### config.mk
export PLATFORM = asap7
export DESIGN_NAME = vga_pixel_fetch
export DESIGN_NICKNAME = d
export VERILOG_FILES = /design/src/rtl/vga_pixel_fetch.sv
export SDC_FILE = /design/constraint.sdc
export NUM_CORES = 1
export LEC_CHECK = 0
export CORE_MARGIN = 0.75
export CORE_UTILIZATION = 42
export CORNER = WC
export CTS_CLUSTER_DIAMETER = 20
export DETAILED_ROUTE_END_ITERATION = 8
export DONT_BUFFER_PORTS = 1
export HOLD_SLACK_MARGIN = 3.0
export SYNTH_ARGS = -nofsm -noshare
export SYNTH_HDL_FRONTEND = slang
export SYNTH_SLANG_ARGS = --single-unit
export TNS_END_PERCENT = 20
### constraint.sdc
# times in ps, capacitances in fF
create_clock -name clk -period 830 [get_ports clk]
set_input_delay 166 -clock clk [delete_from_list [all_inputs] [get_ports clk]]
set_output_delay 166 -clock clk [all_outputs]
set_load 10 [all_outputs]
### src/rtl/vga_pixel_fetch.sv
// vga_pixel_fetch
//   Prefetches 1bpp framebuffer bytes from the shared SRAM read port into a
//   small FIFO and hands one byte per pixel_req to the VGA serialiser.
//   A frame_start pulse restarts fetching at address 0 and throws away any
//   bytes that were prefetched or still in flight for the previous frame.
//
// Ports
//   clk          pixel clock
//   reset        asynchronous reset, active low
//   frame_start  1-cycle pulse, start of vertical blanking
//   pixel_req    1-cycle pulse, VGA stage consumes one byte
//   pixels       registered byte for the VGA stage (00 on underflow)
//   underflow    sticky: byte requested while FIFO empty during FETCH
//   mem_rd       read request, held until mem_ack
//   mem_addr     read address, stable while mem_rd && !mem_ack
//   mem_ack      request accepted this cycle
//   mem_valid    in-order read data strobe
//   mem_data     read data
//
// state | meaning
// IDLE  | after reset, nothing fetched until the first frame_start
// FETCH | keeping FIFO + in-flight reads topped up to DEPTH
// FLUSH | waiting for stale reads (and a held request) to drain

module vga_pixel_fetch #(
  parameter int ADDR_W      = 18,
  parameter int FRAME_BYTES = 38400,
  parameter int DEPTH       = 4
) (
  input  logic              clk,
  input  logic              reset,
  input  logic              frame_start,
  input  logic              pixel_req,
  output logic [7:0]        pixels,
  output logic              underflow,
  output logic              mem_rd,
  output logic [ADDR_W-1:0] mem_addr,
  input  logic              mem_ack,
  input  logic              mem_valid,
  input  logic [7:0]        mem_data
);

  localparam int PW = $clog2(DEPTH);
  localparam int CW = PW + 1;
  localparam logic [ADDR_W-1:0] LAST_ADDR = ADDR_W'(FRAME_BYTES - 1);
  localparam logic [CW:0]       DEPTH_W   = (CW + 1)'(DEPTH);

  typedef enum logic [1:0] {
    IDLE  = 2'd0,
    FETCH = 2'd1,
    FLUSH = 2'd2
  } state_t;

  state_t            state, state_n;
  logic [ADDR_W-1:0] addr_cnt;
  logic [ADDR_W-1:0] addr_src, addr_inc;
  logic [CW-1:0]     outstanding, outstanding_n;
  logic [CW-1:0]     fifo_count, fifo_count_n;
  logic [CW-1:0]     discard, discard_n;
  logic [CW:0]       inflight_n;
  logic [PW-1:0]     rd_ptr, wr_ptr;
  logic [7:0]        fifo_mem [DEPTH];
  logic              ack, hold, drop, push, pop, mem_rd_n, launch;

  assign ack  = mem_rd & mem_ack;
  assign hold = mem_rd & ~mem_ack;
  assign drop = mem_valid & (discard != '0);
  // Data landing in the same cycle as frame_start belongs to the old frame.
  assign push = mem_valid & (discard == '0) & ~frame_start;
  assign pop  = pixel_req & (fifo_count != '0);

  assign outstanding_n = outstanding + CW'(ack) - CW'(mem_valid);
  assign fifo_count_n  = frame_start ? '0 : fifo_count + CW'(push) - CW'(pop);

  // Request decision looks at next-cycle occupancy so back-to-back acks keep
  // mem_rd asserted, and the first request follows frame_start by one cycle.
  assign inflight_n = {1'b0, fifo_count_n} + {1'b0, outstanding_n};
  assign mem_rd_n   = hold | ((state_n == FETCH) && (inflight_n < DEPTH_W));
  assign launch     = mem_rd_n & ~hold;

  // The address counter advances when a request is launched rather than when
  // it is acked, so a request held across frame_start keeps its old address
  // while the counter has already restarted at 0.
  assign addr_src = frame_start ? '0 : addr_cnt;
  assign addr_inc = (addr_src == LAST_ADDR) ? '0 : addr_src + ADDR_W'(1);

  always_comb begin
    state_n = state;
    case (state)
      IDLE:    if (frame_start) state_n = FETCH;
      FETCH:   if (frame_start) state_n = FLUSH;
      FLUSH:   if (!frame_start && (outstanding == '0) && !mem_rd) state_n = FETCH;
      default: state_n = IDLE;
    endcase
  end

  // Everything already in flight at frame_start is stale. A beat returning in
  // that same cycle is already excluded from outstanding_n (and is dropped by
  // the FIFO clear), so it is not counted twice.
  always_comb begin
    discard_n = discard;
    if (frame_start)
      discard_n = outstanding_n;
    else
      discard_n = discard - CW'(drop) + CW'(ack && (state == FLUSH));
  end

  always_ff @(posedge clk or negedge reset) begin
    if (!reset) begin
      state       <= IDLE;
      mem_rd      <= 1'b0;
      mem_addr    <= '0;
      addr_cnt    <= '0;
      outstanding <= '0;
      discard     <= '0;
      fifo_count  <= '0;
      rd_ptr      <= '0;
      wr_ptr      <= '0;
      pixels      <= 8'h00;
      underflow   <= 1'b0;
    end else begin
      state       <= state_n;
      mem_rd      <= mem_rd_n;
      outstanding <= outstanding_n;
      discard     <= discard_n;
      fifo_count  <= fifo_count_n;

      if (launch) begin
        mem_addr <= addr_src;
        addr_cnt <= addr_inc;
      end else if (frame_start) begin
        addr_cnt <= '0;
      end

      if (frame_start) begin
        rd_ptr <= '0;
        wr_ptr <= '0;
      end else begin
        if (push) wr_ptr <= wr_ptr + PW'(1);
        if (pop)  rd_ptr <= rd_ptr + PW'(1);
      end

      if (pixel_req)
        pixels <= pop ? fifo_mem[rd_ptr] : 8'h00;

      if (frame_start)
        underflow <= 1'b0;
      else if (pixel_req && (fifo_count == '0) && (state == FETCH))
        underflow <= 1'b1;
    end
  end

  always_ff @(posedge clk) begin
    if (push) fifo_mem[wr_ptr] <= mem_data;
  end

  // Requests are only launched while FIFO + in-flight < DEPTH, so a returning
  // beat always has a free slot.
  push_never_full: assert property (@(posedge clk) disable iff (!reset)
    push |-> (fifo_count < CW'(DEPTH)));

endmodule

# Yosys cells after proc, flatten, opt, wreduce, memory -nomap -nowiden
# Memory sizes are Yosys's and may differ from the RTL's.
# Cells that the tools add are included.
# W data, S select, Z words.
dict set report op_classes {
  n_addsub 10
  n_lt_le_gt_ge 1
  n_eq_ne 4
  n_mux 18
  bitwise_logic 11
  n_reduce_logical 17
}
# op n
set ops {}
lappend ops {{$mux W18} 3}
lappend ops {{$add A18 B1 Y18 const B} 1}
lappend ops {{$eq A18 B16 Y1 const B} 1}
lappend ops {{$mux W2} 7}
lappend ops {{$add A3 B1 Y3} 3}
lappend ops {{$logic_not A3 Y1} 3}
lappend ops {{$sub A3 B1 Y3} 3}
lappend ops {{$mux W8} 1}
lappend ops {{$and A1 B1 Y1} 7}
lappend ops {{$logic_and A1 B1 Y1} 6}
lappend ops {{$mux W3} 2}
lappend ops {{$pmux W2 S3} 1}
lappend ops {{$reduce_bool A2 Y1} 3}
lappend ops {{$reduce_bool A3 Y1} 2}
lappend ops {{$add A2 B1 Y2 const B} 2}
lappend ops {{$add A3 B3 Y4} 1}
lappend ops {{$eq A2 B1 Y1 const B} 2}
lappend ops {{$lt A4 B3 Y1 const B} 1}
lappend ops {{$mux W1} 4}
lappend ops {{$not A1 Y1} 3}
lappend ops {{$eq A2 B2 Y1 const B} 1}
lappend ops {{$logic_not A1 Y1} 2}
lappend ops {{$logic_not A2 Y1} 1}
lappend ops {{$or A1 B1 Y1} 1}
dict set report totals {
  reg_bits 61
  ramBits 32
  inputBits 14
  word_cells 73
  memories 1
}
# memory words word_bits read_ports rd_ports_with_merged_regs write_ports line_no
set mem_list {}
lappend mem_list {fifo_mem 4 8 1 0 1 62} ;# logic [7:0] fifo_mem [DEPTH];

# Longest topological paths before layout
# Gate-level depths: netlist of run 1.
dict set report depth {
  ltp_word 12
  mapped_depth 14
}

# Worst setup path after synthesis of run 1
# Ideal clock, no wire load.
dict set report synth_path {
  path_kind {in2reg}
  startpoint {in frame_start}
  endpoint {reg addr_cnt[4]}
  t_arrival_ps 774.5
  t_required_ps 795.9
  setup_slack_ps 21.4
  stages 13
  cell_sequence {BUFx6f > BUFx2 > OR3x1 > NAND2x1 > AOI21x1 > FAx1 > AO21x1 > OR5x1 > AO21x1 > NAND2x2 > BUFx3 > NOR2x1 > XNOR2x2}
}
dict set report synth_via {
  elab_chain_cells 11
  elab_cells_between_ends 23
  classes_between {add/sub (4); order compare (1); eq/ne (2); mux (8); bitwise (4); reduce/logical (4)}
}
# element line_no
set synth_lines {}
lappend synth_lines {{from (decl)} 32} ;# input logic frame_start,
lappend synth_lines {{$not A1 Y1} 69} ;# assign push = mem_valid & (discard == '0) & ~frame_start;
lappend synth_lines {{$and A1 B1 Y1} 69}
lappend synth_lines {{$add A3 B1 Y3} 73} ;# assign fifo_count_n = frame_start ? '0 : fifo_count + CW'(push) - CW'(pop);
lappend synth_lines {{$sub A3 B1 Y3} 73}
lappend synth_lines {{$mux W3} 73}
lappend synth_lines {{$add A3 B3 Y4} 77} ;# assign inflight_n = {1'b0, fifo_count_n} + {1'b0, outstanding_n};
lappend synth_lines {{$lt A4 B3 Y1} 78} ;# assign mem_rd_n = hold | ((state_n == FETCH) && (inflight_n < DEPTH_W));
lappend synth_lines {{$logic_and A1 B1 Y1} 78}
lappend synth_lines {{$or A1 B1 Y1} 78}
lappend synth_lines {{$and A1 B1 Y1} 79} ;# assign launch = mem_rd_n & ~hold;
lappend synth_lines {{$mux W18 *} 128} ;# if (launch) begin
lappend synth_lines {{to (signal assigned)} 130} ;# addr_cnt <= addr_inc;
lappend synth_lines {{to (decl)} 55} ;# logic [ADDR_W-1:0] addr_cnt;
# Mark *: on every way between the ends. The rest lies on a longest branch, timed or not.
# A chain may end at the register's enable or synchronous reset.

# Final worst setup path of run 1
dict set report layout_path {
  startpoint {reg fifo_count[1]}
  endpoint {reg mem_addr[8]}
}
dict set report layout_via {
  elab_chain_cells 9
  elab_cells_between_ends 10
  classes_between {add/sub (3); order compare (1); mux (1); bitwise (3); reduce/logical (2)}
}
# element line_no
set layout_lines {}
lappend layout_lines {{from (decl)} 58} ;# logic [CW-1:0] fifo_count, fifo_count_n;
lappend layout_lines {{from (signal assigned)} 126} ;# fifo_count <= fifo_count_n;
lappend layout_lines {{parallel branches: the longest is 2 deep, another holds $add A3 B1 Y3} --}
lappend layout_lines {{$sub A3 B1 Y3 *} 73}
lappend layout_lines {{$mux W3 *} 73}
lappend layout_lines {{$add A3 B3 Y4 *} 77}
lappend layout_lines {{$lt A4 B3 Y1 *} 78}
lappend layout_lines {{$logic_and A1 B1 Y1 *} 78}
lappend layout_lines {{$or A1 B1 Y1 *} 78}
lappend layout_lines {{$and A1 B1 Y1 *} 79}
lappend layout_lines {{to (signal assigned)} 129} ;# mem_addr <= addr_src;
lappend layout_lines {{to (decl)} 37} ;# output logic [ADDR_W-1:0] mem_addr,
# Mark *: on every way between the ends.

==> impl_summary.log, run 1 <==
[metrics] type of the most critical hold path: in -> async
[metrics] maximum count of clock buffers along a single path: 2
[metrics] share of the synthesized area in the top cell type: 33.4%
[metrics] Worst setup SP type: register
[metrics] buffer cell driving the clock tree root: BUFx4_ASAP7_75t_R
[metrics] M3 wire length: 519 um
[metrics] Max Transition Viols Final: 0
[metrics] status: finished clean
[metrics] Cells after Synth: 488
[metrics] largest area contributor in the synthesized netlist: DFFASRHQNx1_ASAP7_75t_R
[metrics] Total GRT Usage: 7.08%
[metrics] post-route minimum period: 762 ps
[metrics] distinct cell type count after synthesis: 38
[metrics] total placed cells including tap cells: 622
[metrics] Final nets: 556
[metrics] count of non-filler cells in the finished layout: 638
[metrics] dominant register cell in the synthesized netlist: DFFASRHQNx1_ASAP7_75t_R
[metrics] buffers inserted during post-CTS setup optimization: 0
[metrics] leading post-synthesis cells by cell area: DFFASRHQNx1_ASAP7_75t_R 33%, DFFHQNx1_ASAP7_75t_R 13%, OA21x2_ASAP7_75t_R 5.6%, NAND2x1_ASAP7_75t_R 5.4%, XNOR2x2_ASAP7_75t_R 5.1%
[metrics] capture instance of the worst register-to-register path: mem_addr[8]
[metrics] deepest level of the CTS H-tree: 3
[metrics] final clock skew: 6.19 ps
[metrics] average routed wire per standard cell: 1.82 um
[metrics] Die Outline Area: 206 um^2
[metrics] Slew headroom: 25.6%
[metrics] post-synthesis area per instance: 0.142 um^2
[metrics] arrival time at the worst endpoint: 831 ps
[metrics] overall overflow remaining after global route: 0
[metrics] Num Clock Sinks: 93
[metrics] Core Box Area: 162 um^2
[metrics] unrepaired setup endpoints after global routing: no
[metrics] count of yosys warnings during synthesis: 1
[metrics] P&R area growth vs syn: 8.53%
[metrics] Design Power: 0.433 mW
[metrics] classification of the worst setup path: reg -> reg
[metrics] number of antenna repair diodes: 0
[metrics] remaining number of nets flagged by the antenna check after routing: 0
[metrics] Max Cap Violations: 0
[metrics] worst ir drop on vdd: 1260 uV
[metrics] pre-CTS WS: 48.6 ps
[metrics] first-pass iteration count of the detailed router: 4
[metrics] final critical-path setup slack: 68.4 ps
[metrics] Hold-fix buffers, CTS: 0
[metrics] global placement routability congestion: 0.530
[metrics] slew at the pin closest to its max-slew limit: 238 ps
[metrics] first-pass GRT wire length: 1880 um
[metrics] number of buffers added by the clock tree synthesis step: 9
[metrics] # DRC: 0
[metrics] most frequently used cell type in the post-synthesis netlist: INVx1_ASAP7_75t_R
[metrics] count of buffers from port buffering: 0
[metrics] CTS clk-pin slew, worst paths: 40 ps
[metrics] P per Cell Area: 5760 mW/mm^2
[metrics] Gates resized, CTS repair: 0
[metrics] pin count of the biggest net entering global routing: 62
[metrics] hold slack final: 32.1 ps
[metrics] total of endpoints with negative setup slack in the final report: 0
[metrics] top cells by count, synth: 62 x INVx1_ASAP7_75t_R, 61 x DFFASRHQNx1_ASAP7_75t_R, 43 x NAND2x1_ASAP7_75t_R
[metrics] post-DP HPWL: 810 um
[metrics] RR Startpoint: fifo_count[1]
[metrics] fillers: 829
[metrics] DIE HEIGHT: 14.3 um
[metrics] Async SR Flop Fraction: 65.6%
[metrics] required time at the worst-slack endpoint: 899 ps
[metrics] via count of the first global-routing pass: 3,807
[metrics] minimum setup slack among reg-to-reg paths: 68 ps
[metrics] Placed Instance Area: 72.8 um^2
[metrics] post-synthesis sequential element count: 93
[metrics] Routed Wire Length: 1160 um
[metrics] CTS tree: done
[metrics] post-layout util: 46.3%
[metrics] highest fanout seen on the critical path: 19
[metrics] M2 Routed Length: 530 um
[metrics] synthesized area: 69.2 um^2
[metrics] wire length on M4: 83 um
[metrics] via/cell ratio: 6.67
[metrics] number of rows created at floorplan: 47
[metrics] Chip Width: 14.3 um
[metrics] share of post-route cells with drive strength above 1: 24.3%
[metrics] f_max: 1.31 GHz
[metrics] iteration-0 DRC count of the detailed router: 88
[metrics] clock network latency to the later pin of the worst-skew pair: 97 ps
[metrics] worst-case reg-to-reg path depth: 12
[metrics] share of synthesized area occupied by flip-flops and latches: 46.9%
[metrics] Initial Utilization: 42.6%
[metrics] hold violation total from the final report: 0
[metrics] leakage power of the design: 755 nW
[metrics] setup_tns: 0 ps
[metrics] endpoint class of the critical path: register
[metrics] routed via count: 4,255
[metrics] I/O pin count: 42
[metrics] total non-filler cell area in the finished layout: 75.1 um^2
[metrics] period utilization: 91.8%
routing by layer:
| metal | part of all wire, % | GRT usage (%) |
|---|---|---|
| M7 | 0 | 0 |
| M4 | 7.2 | 2.58 |
| M5 | 2.2 | 2.06 |
| M6 | 0 | 0 |
| M3 | 45 | 12.4 |
| M2 | 46 | 18.0 |
cell families (layout without fill, tap and decap cells):
group / Yosys count / in the layout / share of synthesized area (%)
flops: 93 / 93 / 46.9
simple gates: 164 / 164 / 22.1
xor+xnor: 25 / 25 / 5.83
compound gates: 110 / 110 / 16.7
fa+ha+maj: 3 / 3 / 0.885
buf+inv: 92 / 88 / 7.62
other cells: 1 / 61 / 0.0632
registers in the layout (all words and copies together) (netlist names):
| signal | cells |
|---|---|
| rd_ptr | 2 |
| addr_cnt | 18 |
| mem_addr | 18 |
| state | 2 |
| outstanding | 3 |
| pixels | 8 |
| fifo_mem | 32 |
| discard | 3 |
| underflow | 1 |
| mem_rd | 1 |
| fifo_count | 3 |
| wr_ptr | 2 |
worst max-delay path, stage by stage (launching register included):
cell and delay [ps]:
DFFASRHQNx1_ASAP7_75t_R 114, AND3x1_ASAP7_75t_R 61, NOR2x1_ASAP7_75t_R 40, NAND2x1_ASAP7_75t_R 43, AOI21x1_ASAP7_75t_R 29, FAx1_ASAP7_75t_R 95, AO21x1_ASAP7_75t_R 49, OR5x1_ASAP7_75t_R 73
AO21x1_ASAP7_75t_R 47, BUFx2_ASAP7_75t_R 54, AND2x4_ASAP7_75t_R 58, NAND2x1_ASAP7_75t_R 30, OA21x2_ASAP7_75t_R 34
worst max-delay path by stage:
stage	start	to	slack [ps]	cells after the start
after detailed placement	mem_valid	mem_addr[8]	49	12
after global routing	fifo_count[1]	mem_addr[8]	41	12
final	fifo_count[1]	mem_addr[8]	68	12
after CTS	fifo_count[1]	mem_addr[8]	69	12
after floorplan	frame_start	addr_cnt[4]	21	13
after global placement	mem_valid	mem_addr[4]	63	12
placed cells by master, fill, tap and decap left out, drive strengths merged, types with 8 or more instances in the layout:
master and count:
DFFASRHQN 61, AND4 16, TIEHI 61, INV 67
AND2 23, NOR2 20, NAND2 44, OA21 38
DFFHQN 32, OAI22 8, OA211 11, AO21 40
BUF 21, AND3 21, XNOR2 23, OR3 17
OR2 9
power breakdown:
group	leakage, nW	switching (mW)	total (mW)	internal (mW)
logic	488	0.120	0.204	0.0842
registers	222	0.0213	0.152	0.130
clock network	44.3	0.0354	0.0766	0.0411
final cells by class:
class	instances	area, um^2	share of cell area (%)
clock buffers	13	2.11	2.81
clock inverters	3	0.233	0.310
inverters	64	2.89	3.84
multi-input cells	302	31.4	41.9
flip-flops and latches	93	32.5	43.2
well taps	94	2.74	3.65
tie cells	61	2.67	3.55
repair buffers	8	0.583	0.776
No activity file was read; power rests on OpenSTA's default activity.
==> inputs of run 2 (changes only) <==
--- a/config.mk
+++ b/config.mk
@@ -6,12 +6,13 @@
 export NUM_CORES = 1
 export LEC_CHECK = 0
 export CORE_MARGIN = 0.75
-export CORE_UTILIZATION = 42
+export CORE_UTILIZATION = 50
 export CORNER = WC
 export CTS_CLUSTER_DIAMETER = 20
 export DETAILED_ROUTE_END_ITERATION = 8
 export DONT_BUFFER_PORTS = 1
 export HOLD_SLACK_MARGIN = 3.0
+export PLACE_DENSITY = 0.7
 export SYNTH_ARGS = -nofsm -noshare
 export SYNTH_HDL_FRONTEND = slang
 export SYNTH_SLANG_ARGS = --single-unit
==> run 2 against run 1 <==
  * Clock power fell by 16%
  * Die area fell by 14%
  * Maximum frequency fell by 2.0%
  * Cell area fell by 0.74%
  * Count of clock-buffer cells in the layout fell by 1
  * Critical path type unchanged
  * Sequential share of layout area rose by 0.32 points
  * First-iteration DRC count fell by 5.7%
  * Total power fell by 2.7%
  * Non-clock buffer count fell by 2
  * Largest power group unchanged
  * Core utilization rose by 8.6 points
  * Critical path depth fell by 1
  * Worst hold slack got worse by 2.4 ps
==> impl_summary.log, run 2 (synthesis gave the netlist of run 1 again) <==
[metrics] via/cell ratio: 6.85 (+2.7%)
[metrics] Total GRT Usage: 8.52% (+1.4 points)
[metrics] worst ir drop on vdd: 2010 uV (+60%)
[metrics] endpoint class of the critical path: register
[metrics] pin count of the biggest net entering global routing: 62 (unchanged)
[metrics] global placement routability congestion: 0.552 (+4.2%)
[metrics] Routed Wire Length: 1180 um (+1.5%)
[metrics] routed via count: 4,310 (+1.3%)
[metrics] Slew headroom: 24.0% (-1.6 points)
[metrics] clock network latency to the later pin of the worst-skew pair: 97 ps (about the same)
[metrics] I/O pin count: 42 (unchanged)
[metrics] via count of the first global-routing pass: 3,983 (+4.6%)
[metrics] share of total power consumed by net switching: 42.1% (+1.3 points)
[metrics] type of the most critical hold path: in -> async
[metrics] Max Transition Viols Final: 0 (unchanged)
[metrics] hold violation total from the final report: 0 (unchanged)
[metrics] Die Outline Area: 176 um^2 (-14%)
[metrics] Final nets: 555 (-0.18%)
[metrics] CTS tree: done
[metrics] share of post-route cells with drive strength above 1: 24.1% (-0.14 points)
[metrics] f_max: 1.29 GHz (-2.0%)
[metrics] status: finished clean
[metrics] number of buffers added by the clock tree synthesis step: 9 (unchanged)
[metrics] pre-CTS WS: 14.7 ps (-33.9 ps)
[metrics] Num Clock Sinks: 93 (unchanged)
[metrics] overall overflow remaining after global route: 0 (unchanged)
[metrics] P per Cell Area: 5640 mW/mm^2 (-2.0%)
[metrics] Hold-fix buffers, CTS: 0 (unchanged)
[metrics] DIE HEIGHT: 13.3 um (-7.5%)
[metrics] first-pass GRT wire length: 1920 um (+1.9%)
[metrics] average routed wire per standard cell: 1.87 um (+2.9%)
[metrics] Multi-input gate area: 31.5 um^2 (+0.28%)
[metrics] Max Cap Violations: 0 (unchanged)
[metrics] required time at the worst-slack endpoint: 898 ps (about the same)
[metrics] Gates resized, CTS repair: 0 (unchanged)
[metrics] first-pass iteration count of the detailed router: 4 (unchanged)
[metrics] internal portion of total power: 0.243 mW (-4.9%)
[metrics] final clock skew: 7.35 ps (+1.16 ps)
[metrics] net load switching power: 0.177 mW (+0.42%)
[metrics] deepest level of the CTS H-tree: 3 (unchanged)
[metrics] iteration-0 DRC count of the detailed router: 83 (-5.7%)
[metrics] P&R area growth vs syn: 7.73%
[metrics] register containing the most flip-flops in the final layout: fifo_mem
[metrics] buffer cell driving the clock tree root: BUFx4_ASAP7_75t_R
[metrics] post-DP HPWL: 822 um (+1.6%)
[metrics] period utilization: 93.7% (+1.9 points)
[metrics] remaining number of nets flagged by the antenna check after routing: 0 (unchanged)
[metrics] largest registers: fifo_mem x32, addr_cnt x18, mem_addr x18
[metrics] setup_tns: 0 ps (unchanged)
[metrics] number of antenna repair diodes: 0 (unchanged)
[metrics] Comb pwr share: 48.5% (+1.3 points)
[metrics] final critical-path setup slack: 52.5 ps (-15.9 ps)
[metrics] unrepaired setup endpoints after global routing: no
[metrics] leakage power of the design: 741 nW (-1.9%)
[metrics] total of endpoints with negative setup slack in the final report: 0 (unchanged)
[metrics] CTS clk-pin slew, worst paths: 42 ps (+2 ps)
[metrics] clock group share of total power: 15.3% (-2.4 points)
[metrics] hold slack final: 29.7 ps (-2.35 ps)
[metrics] Worst setup SP type: register
[metrics] count of buffers from port buffering: 0 (unchanged)
[metrics] Chip Width: 13.3 um (-7.5%)
[metrics] Initial Utilization: 50.9% (+8.3 points)
[metrics] register share of total power: 36.3% (+1.2 points)
[metrics] # DRC: 0 (unchanged)
[metrics] Core Box Area: 136 um^2 (-16%)
[metrics] highest fanout seen on the critical path: 14 (-5)
[metrics] register area: 32.5 um^2 (unchanged)
[metrics] classification of the worst setup path: reg -> reg
[metrics] maximum count of clock buffers along a single path: 2 (unchanged)
[metrics] max FFs per register: 32 (unchanged)
[metrics] slew at the pin closest to its max-slew limit: 243 ps (+5.00 ps)
[metrics] most frequent standard cell in the layout excluding fill and tap cells: INVx1_ASAP7_75t_R
[metrics] post-route minimum period: 778 ps (+15.9 ps)
[metrics] arrival time at the worst endpoint: 846 ps (+15 ps)
[metrics] number of rows created at floorplan: 43 (-8.5%)
[metrics] fillers: 701 (-15%)
[metrics] most used cells in the layout excluding fill and tap cells: 62 x INVx1_ASAP7_75t_R, 61 x DFFASRHQNx1_ASAP7_75t_R, 61 x TIEHIx1_ASAP7_75t_R, 44 x NAND2x1_ASAP7_75t_R, 40 x AO21x1_ASAP7_75t_R
[run 2: changes by cell type in the layout (fill, tap and decap cells not counted), sizes merged]
cell | previous run | this run
CKINVDC | 0 | 1
NAND2 | 44 | 45
BUF | 21 | 18
[run 2: power groups by stage]
| stage | logic, mW | registers (mW) | clock network [mW] |
|---|---|---|---|
| 2_1_floorplan | 0.201 | 0.151 | 0 |
| 3_3_place_gp | 0.202 | 0.156 | 0 |
| 3_5_place_dp | 0.203 | 0.156 | 0 |
| 4_1_cts | 0.204 | 0.153 | 0.0656 |
| 5_1_grt | 0.213 | 0.155 | 0.0692 |
| 6_report | 0.204 | 0.153 | 0.0643 |
[run 2: per-layer routing]
metal	part of all wire (%)	wire, um	vias to the layer above	track usage (%)
M7	0	0	-	0
M6	0	0	0	0
M5	3.8	45	0	3.46
M4	8.8	104	45	2.37
M3	49	572	228	16.7
M2	39	454	2396	19.5
M1	-	-	1641	-
[run 2: final timing paths]
check	from	endpoint	slack, ps	cells past startpoint
min in group clk	pixel_req	pixels[2]	49	1
worst max register to register	discard[0]	addr_cnt[12]	52	11
worst min-delay path	reset	outstanding[2]	30	0
worst max-delay path	discard[0]	addr_cnt[12]	52	11
worst min register to register	mem_addr[15]	mem_addr[15]	81	1
max in group asynchronous	reset	pixels[3]	765	0
[run 2: worst max-delay path, cell delays in order (launching register included)]
cell and delay (ps):
DFFASRHQNx1_ASAP7_75t_R 122, NAND3x1_ASAP7_75t_R 61, OR3x1_ASAP7_75t_R 46, NAND2x1_ASAP7_75t_R 27
AOI21x1_ASAP7_75t_R 28, FAx1_ASAP7_75t_R 94, AO21x1_ASAP7_75t_R 48, OR5x1_ASAP7_75t_R 71
AO21x1_ASAP7_75t_R 68, NAND2x1_ASAP7_75t_R 102, AO21x1_ASAP7_75t_R 50, AO21x1_ASAP7_75t_R 29
[run 2: timing repair]
action,in CTS,in global routing
setup buffers,0,0
hold endpoints to repair,0,0
endpoints found under the setup margin,0,1
[run 2: area by class of cell]
type                    instances  area share (%)
flip-flops and latches         93            43.5
multi-input cells             303            42.3
inverters                      64            3.87
tie cells                      61            3.58
well taps                      86            3.36
clock buffers                  12            2.07
clock inverters                 4           0.723
repair buffers                  6           0.587
[run 2: through the flow]
stage / instance area [um^2] / power, mW / cells / utilization (%)
after floorplan: 71.9 / 0.351 / 548 / -
after global placement: 72.4 / 0.357 / 612 / 53.2
after detailed placement: 72.4 / 0.359 / 612 / 53.2
after CTS: 74.5 / 0.422 / 628 / 54.8
after global routing: 74.6 / 0.437 / 629 / 54.8
final: 74.6 / 0.421 / 629 / 54.8
==> inputs of run 3 (changes only) <==
==> constraint.sdc (replaced) <==
# times in ps, capacitances in fF
create_clock -name clk -period 830 [get_ports clk]
set_input_delay 166 -clock clk [delete_from_list [all_inputs] [get_ports clk]]
set_output_delay 166 -clock clk [all_outputs]
set_load 0.5 [all_outputs]
==> run 3 against run 2 <==
  * Highest routed layer unchanged
  * Critical endpoint is now mem_addr[11]
  * Critical path type unchanged
  * Via count rose by 3.2%
  * Sequential share of layout area is 0.49 points higher
  * Total power decreased by 13%
  * Die area unchanged
  * Largest power group unchanged
==> impl_summary.log, run 3 (synthesis gave the netlist of run 1 again) <==
[metrics] total of endpoints with negative setup slack in the final report: 0 (unchanged)
[metrics] DIE HEIGHT: 13.3 um (unchanged)
[metrics] via/cell ratio: 7.09 (+3.5%)
[metrics] clock network latency to the later pin of the worst-skew pair: 95 ps (-2 ps)
[metrics] post-DP HPWL: 828 um (+0.69%)
[metrics] Comb pwr share: 43.9% (-4.6 points)
[metrics] share of total power consumed by net switching: 36.2% (-5.9 points)
[metrics] CTS tree: done
[metrics] # DRC: 0 (unchanged)
[metrics] period utilization: 96.1% (+2.4 points)
[metrics] post-route minimum period: 798 ps (+20.1 ps)
[metrics] highest fanout seen on the critical path: 19 (+5)
[metrics] number of rows created at floorplan: 43 (unchanged)
[metrics] clock group share of total power: 14.2% (-1.1 points)
[metrics] leakage power of the design: 726 nW (-1.9%)
[metrics] register containing the most flip-flops in the final layout: fifo_mem
[metrics] Design Power: 0.367 mW (-13%)
[metrics] Num Clock Sinks: 93 (unchanged)
[metrics] net load switching power: 0.133 mW (-25%)
[metrics] Max Transition Viols Final: 0 (unchanged)
[metrics] Total GRT Usage: 8.56% (+0.039 points)
[metrics] buffers inserted during post-CTS setup optimization: 0 (unchanged)
[metrics] Routed Wire Length: 1200 um (+2.0%)
[metrics] remaining number of nets flagged by the antenna check after routing: 0 (unchanged)
[metrics] arrival time at the worst endpoint: 863 ps (+18 ps)
[metrics] worst ir drop on vdd: 1890 uV (-6.1%)
[metrics] Chip Width: 13.3 um (unchanged)
[metrics] Core Box Area: 136 um^2 (unchanged)
[metrics] buffer cell driving the clock tree root: BUFx4_ASAP7_75t_R
[metrics] setup_tns: 0 ps (unchanged)
[metrics] Worst setup SP type: register
[metrics] global placement routability congestion: 0.540 (-2.1%)
[metrics] most used cells in the layout excluding fill and tap cells: 63 x INVx1_ASAP7_75t_R, 61 x DFFASRHQNx1_ASAP7_75t_R, 61 x TIEHIx1_ASAP7_75t_R, 44 x NAND2x1_ASAP7_75t_R, 40 x AO21x1_ASAP7_75t_R
[metrics] number of antenna repair diodes: 0 (unchanged)
[metrics] Die Outline Area: 176 um^2 (unchanged)
[metrics] hold violation total from the final report: 0 (unchanged)
[metrics] pin count of the biggest net entering global routing: 62 (unchanged)
[metrics] P per Cell Area: 4970 mW/mm^2 (-12%)
[metrics] final clock skew: 6.31 ps (-1.04 ps)
[metrics] Initial Utilization: 50.9% (unchanged)
[metrics] average routed wire per standard cell: 1.92 um (+2.4%)
[metrics] maximum count of clock buffers along a single path: 2 (unchanged)
[metrics] share of post-route cells with drive strength above 1: 23.7% (-0.47 points)
[metrics] internal portion of total power: 0.233 mW (-4.1%)
[metrics] first-pass iteration count of the detailed router: 3 (-1)
[metrics] iteration-0 DRC count of the detailed router: 112 (+35%)
[metrics] P&R area growth vs syn: 6.53%
[metrics] status: finished clean
[metrics] Hold-fix buffers, CTS: 0 (unchanged)
[metrics] total non-filler cell area in the finished layout: 73.7 um^2 (-1.1%)
[metrics] CTS clk-pin slew, worst paths: 39 ps (-4 ps)
[metrics] largest registers: fifo_mem x32, addr_cnt x18, mem_addr x18
[metrics] slew at the pin closest to its max-slew limit: 244 ps (+0.946 ps)
[metrics] hold slack final: 32.8 ps (+3.04 ps)
[metrics] via count of the first global-routing pass: 4,069 (+2.2%)
[metrics] count of buffers from port buffering: 0 (unchanged)
[metrics] type of the most critical hold path: in -> async
[metrics] number of buffers added by the clock tree synthesis step: 9 (unchanged)
[metrics] Final nets: 553 (-0.36%)
[metrics] Max Cap Violations: 0 (unchanged)
[metrics] overall overflow remaining after global route: 0 (unchanged)
[metrics] Gates resized, CTS repair: 0 (unchanged)
[metrics] most frequent standard cell in the layout excluding fill and tap cells: INVx1_ASAP7_75t_R
[metrics] register share of total power: 41.9% (+5.6 points)
[metrics] Slew headroom: 23.7% (-0.30 points)
[metrics] max FFs per register: 32 (unchanged)
[metrics] endpoint class of the critical path: register
[metrics] first-pass GRT wire length: 1940 um (+1.2%)
[metrics] f_max: 1.25 GHz (-2.5%)
[metrics] I/O pin count: 42 (unchanged)
[metrics] unrepaired setup endpoints after global routing: no
[metrics] routed via count: 4,446 (+3.2%)
[metrics] required time at the worst-slack endpoint: 896 ps (-2 ps)
[metrics] deepest level of the CTS H-tree: 3 (unchanged)
[metrics] Placed Instance Area: 72.3 um^2 (-0.20%)
[metrics] classification of the worst setup path: reg -> reg
run 3: power groups by stage:
stage               Clock [mW]  Combinational (mW)  Sequential (mW)
floorplan                    0               0.157            0.151
global placement             0               0.157            0.157
detailed placement           0               0.159            0.157
CTS                     0.0531               0.160            0.154
global route            0.0565               0.170            0.155
finish                  0.0522               0.161            0.154
run 3: worst paths after layout:
| kind | start | endpoint | slack, ps | cells past startpoint |
|---|---|---|---|---|
| max | discard[1] | mem_addr[11] | 32 | 12 |
| min | reset | discard[1] | 33 | 0 |
| max reg2reg | discard[1] | mem_addr[11] | 32 | 12 |
| min reg2reg | mem_addr[15] | mem_addr[15] | 80 | 1 |
| max in group asynchronous | reset | mem_addr[17] | 768 | 0 |
| min in group clk | pixel_req | pixels[0] | 51 | 1 |
run 3: worst max-delay path: stages, from the launching register on:
cell and delay [ps]:
DFFASRHQNx1_ASAP7_75t_R 115, NAND3x1_ASAP7_75t_R 42, OR3x1_ASAP7_75t_R 74, NAND2x1_ASAP7_75t_R 49, AOI21x1_ASAP7_75t_R 30, FAx1_ASAP7_75t_R 97, AO21x1_ASAP7_75t_R 49, OR5x1_ASAP7_75t_R 72
AO21x1_ASAP7_75t_R 55, BUFx2_ASAP7_75t_R 59, AND2x4_ASAP7_75t_R 57, NAND2x1_ASAP7_75t_R 30, OA21x2_ASAP7_75t_R 35
run 3: stage by stage:
| step | cells | util, % | setup WS, ps |
|---|---|---|---|
| 3_5_place_dp | 610 | 53.1 | 4.84 |
| 2_1_floorplan | 548 | - | 21.4 |
| 6_report | 627 | 54.2 | 32.4 |
| 5_1_grt | 627 | 54.2 | 3.30 |
| 4_1_cts | 626 | 54.1 | 32.6 |
| 3_3_place_gp | 610 | 53.1 | 29.8 |
run 3: per-layer routing:
layer | wire length, um | GRT usage (%) | vias up | share of wire, %
M4 | 114 | 2.33 | 44 | 9.5
M1 | - | - | 1639 | -
M7 | 0 | 0 | - | 0
M2 | 457 | 19.6 | 2508 | 38
M6 | 0 | 0 | 0 | 0
M3 | 591 | 17.1 | 255 | 49
M5 | 39 | 3.04 | 0 | 3.2
run 3: layout make-up:
type	count	area (um^2)
Inverter	64	2.89
Multi-Input combinational cell	303	31.5
Timing Repair Buffer	4	0.292
Sequential cell	93	32.5
Clock inverter	3	0.190
Clock buffer	13	1.21
Tap cell	86	2.51
Fill cell	710	62.3
Tie cell	61	2.67
